`src/rtl/cla_pipelined_subtractor.sv`:
```
// cla_pipelined_subtractor: two-stage valid/ready pipelined a - b - borrow_in built on
// a parallel-prefix carry-lookahead adder, low half resolved in stage 1, high half in stage 2.
module cla_prefix #(
    parameter int N = 16
) (
    input  logic [N-1:0] p,
    input  logic [N-1:0] g,
    input  logic         cin,
    output logic [N:0]   c
);
    logic [N-1:0] gg, pp;
    // Kogge-Stone prefix; carry-in folded into bit 0 so gg[i] is the carry out of bit i.
    always_comb begin
        gg    = g;
        pp    = p;
        gg[0] = g[0] | (p[0] & cin);
        for (int d = 1; d < N; d = d * 2)
            for (int i = N - 1; i >= d; i--) begin
                gg[i] = gg[i] | (pp[i] & gg[i-d]);
                pp[i] = pp[i] & pp[i-d];
            end
        c = {gg, cin};
    end
endmodule

module cla_pipelined_subtractor #(
    parameter int WIDTH = 32,
    parameter int SPLIT = WIDTH / 2
) (
    input  logic             clk,
    input  logic             rst_n,
    input  logic             in_valid,
    output logic             in_ready,
    input  logic [WIDTH-1:0] a,
    input  logic [WIDTH-1:0] b,
    input  logic             borrow_in,
    output logic             out_valid,
    input  logic             out_ready,
    output logic [WIDTH-1:0] diff,
    output logic             borrow_out,
    output logic             overflow,
    output logic             zero
);
    localparam int HI = WIDTH - SPLIT;

    logic             s1_valid_q, s1_valid_d, out_valid_q, out_valid_d;
    logic [SPLIT-1:0] lo_q, lo_d;
    logic             cs_q;
    logic [HI-1:0]    a_hi_q, bi_hi_q, hi_d;
    logic [WIDTH-1:0] diff_q, diff_d;
    logic             borrow_q, borrow_d, ovf_q, ovf_d, zero_q, zero_d;
    logic             s2_ready, in_fire, s2_fire;
    logic [SPLIT:0]   c_lo;
    logic [HI:0]      c_hi;

    assign s2_ready = !out_valid_q | out_ready;
    assign in_ready = !s1_valid_q | s2_ready;
    assign in_fire  = in_valid & in_ready;
    assign s2_fire  = s1_valid_q & s2_ready;

    // Subtraction as a + ~b + ~borrow_in.
    cla_prefix #(.N(SPLIT)) u_lo (
        .p  (a[SPLIT-1:0] ^ ~b[SPLIT-1:0]),
        .g  (a[SPLIT-1:0] & ~b[SPLIT-1:0]),
        .cin(~borrow_in),
        .c  (c_lo)
    );

    cla_prefix #(.N(HI)) u_hi (
        .p  (a_hi_q ^ bi_hi_q),
        .g  (a_hi_q & bi_hi_q),
        .cin(cs_q),
        .c  (c_hi)
    );

    always_comb begin
        lo_d        = a[SPLIT-1:0] ^ ~b[SPLIT-1:0] ^ c_lo[SPLIT-1:0];
        hi_d        = a_hi_q ^ bi_hi_q ^ c_hi[HI-1:0];
        diff_d      = {hi_d, lo_q};
        borrow_d    = ~c_hi[HI];
        ovf_d       = (a_hi_q[HI-1] ^ ~bi_hi_q[HI-1]) & (a_hi_q[HI-1] ^ hi_d[HI-1]);
        zero_d      = diff_d == '0;
        s1_valid_d  = in_fire ? 1'b1 : (s2_fire ? 1'b0 : s1_valid_q);
        out_valid_d = s2_fire ? 1'b1 : (out_ready ? 1'b0 : out_valid_q);
    end

    always_ff @(posedge clk or negedge rst_n) begin
        if (!rst_n) begin
            s1_valid_q  <= 1'b0;
            out_valid_q <= 1'b0;
            lo_q        <= '0;
            cs_q        <= 1'b0;
            a_hi_q      <= '0;
            bi_hi_q     <= '0;
            diff_q      <= '0;
            borrow_q    <= 1'b0;
            ovf_q       <= 1'b0;
            zero_q      <= 1'b0;
        end else begin
            s1_valid_q  <= s1_valid_d;
            out_valid_q <= out_valid_d;
            if (in_fire) begin
                lo_q    <= lo_d;
                cs_q    <= c_lo[SPLIT];
                a_hi_q  <= a[WIDTH-1:SPLIT];
                bi_hi_q <= ~b[WIDTH-1:SPLIT];
            end
            if (s2_fire) begin
                diff_q   <= diff_d;
                borrow_q <= borrow_d;
                ovf_q    <= ovf_d;
                zero_q   <= zero_d;
            end
        end
    end

    assign out_valid  = out_valid_q;
    assign diff       = diff_q;
    assign borrow_out = borrow_q;
    assign overflow   = ovf_q;
    assign zero       = zero_q;
endmodule

```
`config.mk`:
```
export PLATFORM = ihp-sg13g2
export DESIGN_NAME = cla_pipelined_subtractor
export DESIGN_NICKNAME = d
export VERILOG_FILES = /design/src/rtl/cla_pipelined_subtractor.sv
export SDC_FILE = /design/constraint.sdc
export NUM_CORES = 1
export LEC_CHECK = 0
export ABC_AREA = 1
export BUFFER_PORTS_ARGS = -buffer_cell sg13g2_buf_2
export CAP_MARGIN = 20
export CORE_ASPECT_RATIO = 0.8
export CORE_MARGIN = 22
export CORE_UTILIZATION = 30
export DETAILED_ROUTE_END_ITERATION = 16
export HOLD_SLACK_MARGIN = 0.1
export PLACE_DENSITY = 0.57
export SLEW_MARGIN = 0
export SYNTH_ARGS = -nofsm -noshare
export SYNTH_HDL_FRONTEND = slang
export SYNTH_HIERARCHICAL = 1
export SYNTH_SLANG_ARGS = --single-unit
```
`constraint.sdc`:
```
create_clock -name clk -period 2.3 [get_ports clk]
set_input_delay 0.115 -clock clk [delete_from_list [all_inputs] [get_ports clk]]
set_output_delay 0.115 -clock clk [all_outputs]
set_load 0.03 [all_outputs]
```
=== Word-level counts from Yosys, hierarchy flattened ===
Cells that the tools add are included.

* Flip-flop bits (word level): 86
* Latch bits: 0
* RAM bits: 0
* Memory bits (read-only): 0
* Input port bits: 69
* Output and inout bits: 37
* Logic and storage cells: 305
* Memories: 0

* Add/subtract/negate cells: 0
* Multipliers: 0
* Div/mod/pow operators: 0
* $lt $le $gt $ge: 0
* Eq/ne operators: 0
* Shift operators: 0
* Muxes and demuxes: 4
* Bitwise operators: 286
* Reductions and logical operators: 5

{| class="wikitable"
|+ Operators by type and width
! cell !! number
|-
| 1-bit bitwise AND || 171
|-
| 1-bit OR || 102
|-
| 16-bit XOR || 4
|-
| 16-bit bitwise AND || 2
|-
| 32-bit zero test || 1
|-
| 16-bit NOT || 2
|-
| 1-bit two-way mux || 4
|-
| 2-bit nonzero test || 2
|-
| 1-bit NOT || 3
|-
| 1-bit zero test || 2
|-
| 1-bit XOR || 2
|}

=== Logic depth before layout (Yosys ltp) ===
* Word-level depth: 12
* Depth in mapped cells: 34
* Gate-level depth less buffers: 34

=== Hierarchy ===
Netlist, hierarchy kept.

{| class="wikitable"
|+ By module, submodules not included
! module !! times used !! cells an instance !! area an instance (um2) !! seq. area each (um2)
|-
| cla_pipelined_subtractor || 1 || 437 || 7809.2 || 4213.0
|-
| cla_prefix || 2 || 51 || 453.6 || 0.0
|}

=== Worst setup path before layout ===
Ideal clock, no wire load.

* Kind: reg-to-reg
* Start: register bi_hi_q[0]
* End: register zero_q (netlist: zero)
* Library setup time: 117 ps
* Data arrival time: 1737 ps
* Data required time: 2183 ps
* Slack: 446 ps
* Cell stages (with the launch flop): 33
* Buffers on the path: 0
* Clock period less this slack: 1854 ps
* Path through: dfrbpq_1 -> nand2_1 -> nand2_2 -> inv_1 -> nand2_2 -> nand2_2 -> nand2_2 -> nand2_2 -> nand2_2 -> nand2_2 -> nand2_2 -> nand2_2 -> nand2_2 -> nand2_2 -> nand2_2 -> nand2_2 -> nand2_2 -> nand2_2 -> nand2_2 -> nand2_2 -> nand2_2 -> nand2_2 -> nand2_2 -> nand2_2 -> nand2_1 -> nand2_1 -> nand2_1 -> nand2_1 -> nor2_1 -> nand2_1 -> nor2_1 -> nand3_1 -> nand2_1

* Word-level cells in the longest chain between the ends: 11
* Elaborated cells on any way between the ends: 34
* Those cells by class: bitwise (33); reduce/logical (1)

{| class="wikitable"
|+ RTL lines
! element !! RTL line !! text
|-
| start: declaration || 49 || <nowiki>logic [HI-1:0] a_hi_q, bi_hi_q, hi_d;</nowiki>
|-
| start signal: assignment || 106 || <nowiki>bi_hi_q <= ~b[WIDTH-1:SPLIT];</nowiki>
|-
| 16-bit XOR || 70 || <nowiki>.p (a_hi_q ^ bi_hi_q),</nowiki>
|-
| 1-bit bitwise AND || 16 || <nowiki>gg[0] = g[0] | (p[0] & cin);</nowiki>
|-
| 1-bit OR (*) || 16 ||
|-
| named net c_hi[1] || 54 || <nowiki>logic [HI:0] c_hi;</nowiki>
|-
| 1-bit bitwise AND (*) || 19 || <nowiki>gg[i] = gg[i] | (pp[i] & gg[i-d]);</nowiki>
|-
| 1-bit OR (*) || 19 ||
|-
| named net c_hi[2] || 54 ||
|-
| 1-bit bitwise AND (*) || 19 ||
|-
| 1-bit OR (*) || 19 ||
|-
| named net c_hi[4] || 54 ||
|-
| 1-bit bitwise AND (*) || 19 ||
|-
| 1-bit OR (*) || 19 ||
|-
| named net c_hi[8] || 54 ||
|-
| 16-bit XOR (*) || 78 || <nowiki>hi_d = a_hi_q ^ bi_hi_q ^ c_hi[HI-1:0];</nowiki>
|-
| 32-bit zero test (*) || 82 || <nowiki>zero_d = diff_d == '0;</nowiki>
|-
| end signal: assignment || 112 || <nowiki>zero_q <= zero_d;</nowiki>
|-
| end: declaration || 51 || <nowiki>logic borrow_q, borrow_d, ovf_q, ovf_d, zero_q, zero_d;</nowiki>
|}

The timed path passes the listed nets; every way through them passes the cells marked *.
A chain may end at the register's enable or synchronous reset.

=== Worst setup path in the final report ===
Ends and elaborated chain as after synthesis.

==> run summary <==
Fin Clk Skew - 0.003301 ns
CTS Sinks - 86
Pwr per Cell Area - 517.8 nW/µm²
placed insts - 661
grt total ovfl - 0
largest family of logic cells by synthesized area - simple AND/OR/NAND/NOR gates
Distinct cells, synth - 23
Setup WS pre-CTS - 0.1625 ns
initial antenna violation count - 0
clock slew at reported path FFs - 0.03 ns
DRC errors left - 0
simple-gate share of the synthesized area - 0.1946
Final Non-Filler Cells - 724
layout net count - 785
diode count - 0
CP most frequent cell - nand2_2
Final Cycle Share - 0.8957
FF/Latch Area - 4213 µm²
Initial Utilization - 0.3033
compound-cell area share of the yosys netlist - 0.07306
worst hold path class - in -> reg
chip height - 196.5 µm
Initial DRT Pass Iterations - 4
final wirelength - 16050 µm
max-cap viol count - 0
Slew Viols, Final - 0
Worst Setup SP - bi_hi_q[0]$_DFFE_PN0P_
largest net degree at the start of global routing - 17
total power - 0.005698 W
Tap Count - 0
delay-heaviest family, CP - simple AND/OR/NAND/NOR gates
Fmax achieved - 0.4854 GHz
via density per instance - 5.044
full die area - 46080 µm²
Synth Instances - 539
Tmin final - 2.060 ns
setup TNS - 0 ns
Post-CTS Setup Bufs - 0
Clock Path Buffers - 2
post-route ant nets - 0
CP Depth - 33
Crit path arrival time - 2.24 ns
R2R setup slack - 0.24 ns
number of global-route vias before repair - 4093
Synth Warn # - 5
most common cell after layout, fill and taps aside - buf_2
Clock Latency Late Sink - 0.29 ns
Slew headroom - 0.8948
Worst Setup End Kind - register
CP startpoint kind - register
start of the worst register-to-register path - bi_hi_q[0]$_DFFE_PN0P_
max-fanout violation count - 1
run status - complete, but fails checks
WL/cell - 22.17 µm
Syn Nets - 608
Worst EP required - 2.48 ns
number of port buffers - 105
kind of critical path - reg -> reg
CTS root buffer - buf_8
first-pass GRT wire length - 25200 µm
CORE AREA - 28740 µm²
maximum fanout along the worst path - 4
I/O pin cnt - 106
Max stage delay cell, worst path - dfrbpq_1
Final GP Congestion - 0.5099
mean post-synth cell area - 16.17 µm²
CTS H-Tree Depth - 4
worst path bufs/invs - 2
CTS tree - built
number of synthesized register bits - 86
Vias - 3652
DP HPWL - 12960 µm
Peak VDD IR - 0.02183 V
Final WS setup - 0.2399 ns
post-synthesis sequential area ratio - 0.4833
mux share of post-synthesis cell area - 0.07286
failing checks - fanout limit
most frequent cells in the layout - buf_2 (108), nand2_1 (96), dfrbpq_1 (86)
floorplan row count - 40
R2R cell count - 33
reg2reg end - zero$_DFFE_PN0P_
setup violators final - 0
synthesis-to-finish area growth - 26.25%
layout cell share with drive strength beyond 1 - 0.2500
Final Hold Violating Endpoints - 0
Filler cells - 1850
CTS Buf Count - 17
GRT Total Usage - 0.04836
Crit path largest cell delay - 0.19 ns
Worst Tran Pin Value - 0.2638 ns
CP endpoint - zero$_DFFE_PN0P_
Multi-input gate area - 3770 µm²
post-synthesis xor/xnor area fraction - 0.08993
Cell Area, Synth - 8716 µm²
LEAKAGE - 1175 nW
DRT iter0 DRCs - 91
Die W - 234.6 µm
cell usage after synthesis, drive strengths merged:
library cell,count,share of area
nor2b,17,0.018
a21oi,24,0.025
inv,78,0.050
nor2,29,0.025
dfrbpq,86,0.48
nand4,1,0.0012
xor2,5,0.0083
buf,16,0.037
a21o,8,0.012
nand2b,1,0.0010
mux2,35,0.073
o21ai,35,0.036
nand2,146,0.14
xnor2,49,0.082
and2,1,0.0010
nand3,8,0.0083
cells by family (layout without fill, tap and decap cells):
kind of cell | Yosys count | in the layout
AOI/OAI and AO/OA | 67 | 67
xor gates and xnor gates | 54 | 54
buffers and inverters | 94 | 279
DFF | 86 | 86
muxes | 35 | 35
and+or+nand+nor | 203 | 203
stage by stage:
stage / area (µm²) / utilization / hold WS [ns]
final: 11000 / 0.3829 / 0.1247
after global routing: 11000 / 0.3829 / 0.1333
after CTS: 10990 / 0.3823 / 0.1107
after detailed placement: 9595 / 0.3338 / 0.2598
after global placement: 9595 / 0.3338 / 0.2575
after floorplan: 8716 / - / 0.1961
sequential cells by signal, summed over array words and instances (netlist names):
name / cells
out_valid: 1
overflow: 1
cs_q: 1
bi_hi_q: 16
diff: 32
a_hi_q: 16
zero: 1
lo_q: 16
s1_valid_q: 1
borrow_out: 1
area by class of cell:
type,instances,area share
flip-flops and latches,86,0.3829
multi-input cells,359,0.3426
repair buffers,174,0.1622
clock buffers,17,0.06810
inverters,78,0.03924
clock inverters,10,0.004946
worst min path at each step:
stage / startpoint / to / slack (ns) / cells past startpoint
after CTS: borrow_in / lo_q[0]$_DFFE_PN0P_ / 0.11 / 4
after detailed placement: b[29] / bi_hi_q[13]$_DFFE_PN0P_ / 0.26 / 2
after floorplan: b[28] / bi_hi_q[12]$_DFFE_PN0P_ / 0.20 / 1
final: borrow_in / lo_q[0]$_DFFE_PN0P_ / 0.12 / 4
after global placement: b[24] / bi_hi_q[8]$_DFFE_PN0P_ / 0.26 / 2
after global routing: borrow_in / lo_q[0]$_DFFE_PN0P_ / 0.13 / 4
routing by layer:
metal / GRT usage / vias up / routed length, µm / share of wire
Metal1: - / 2095 / - / -
Metal2: 0.1109 / 1547 / 8578 / 0.53
Metal3: 0.08505 / 10 / 7401 / 0.46
Metal4: 0 / 0 / 70 / 0.0044
Metal5: 0 / - / 0 / 0
worst min-delay path, delay by kind of cell:
kind                      cells  cell delay (ns)
buffers and inverters         2             0.10
AOI/OAI and AO/OA             1             0.06
xor gates and xnor gates      1             0.11
power by group:
group	internal, W	switching, W
Combinational	0.000608	0.000802
Clock	0.00105	0.000487
Sequential	0.00258	0.000169
what timing repair did:
action                     CTS  global route
resized for setup            0             5
setup endpoints to repair    0             1
hold endpoints to repair    38             0
hold buffers                36             0
Power figures use the tool's default switching activity.
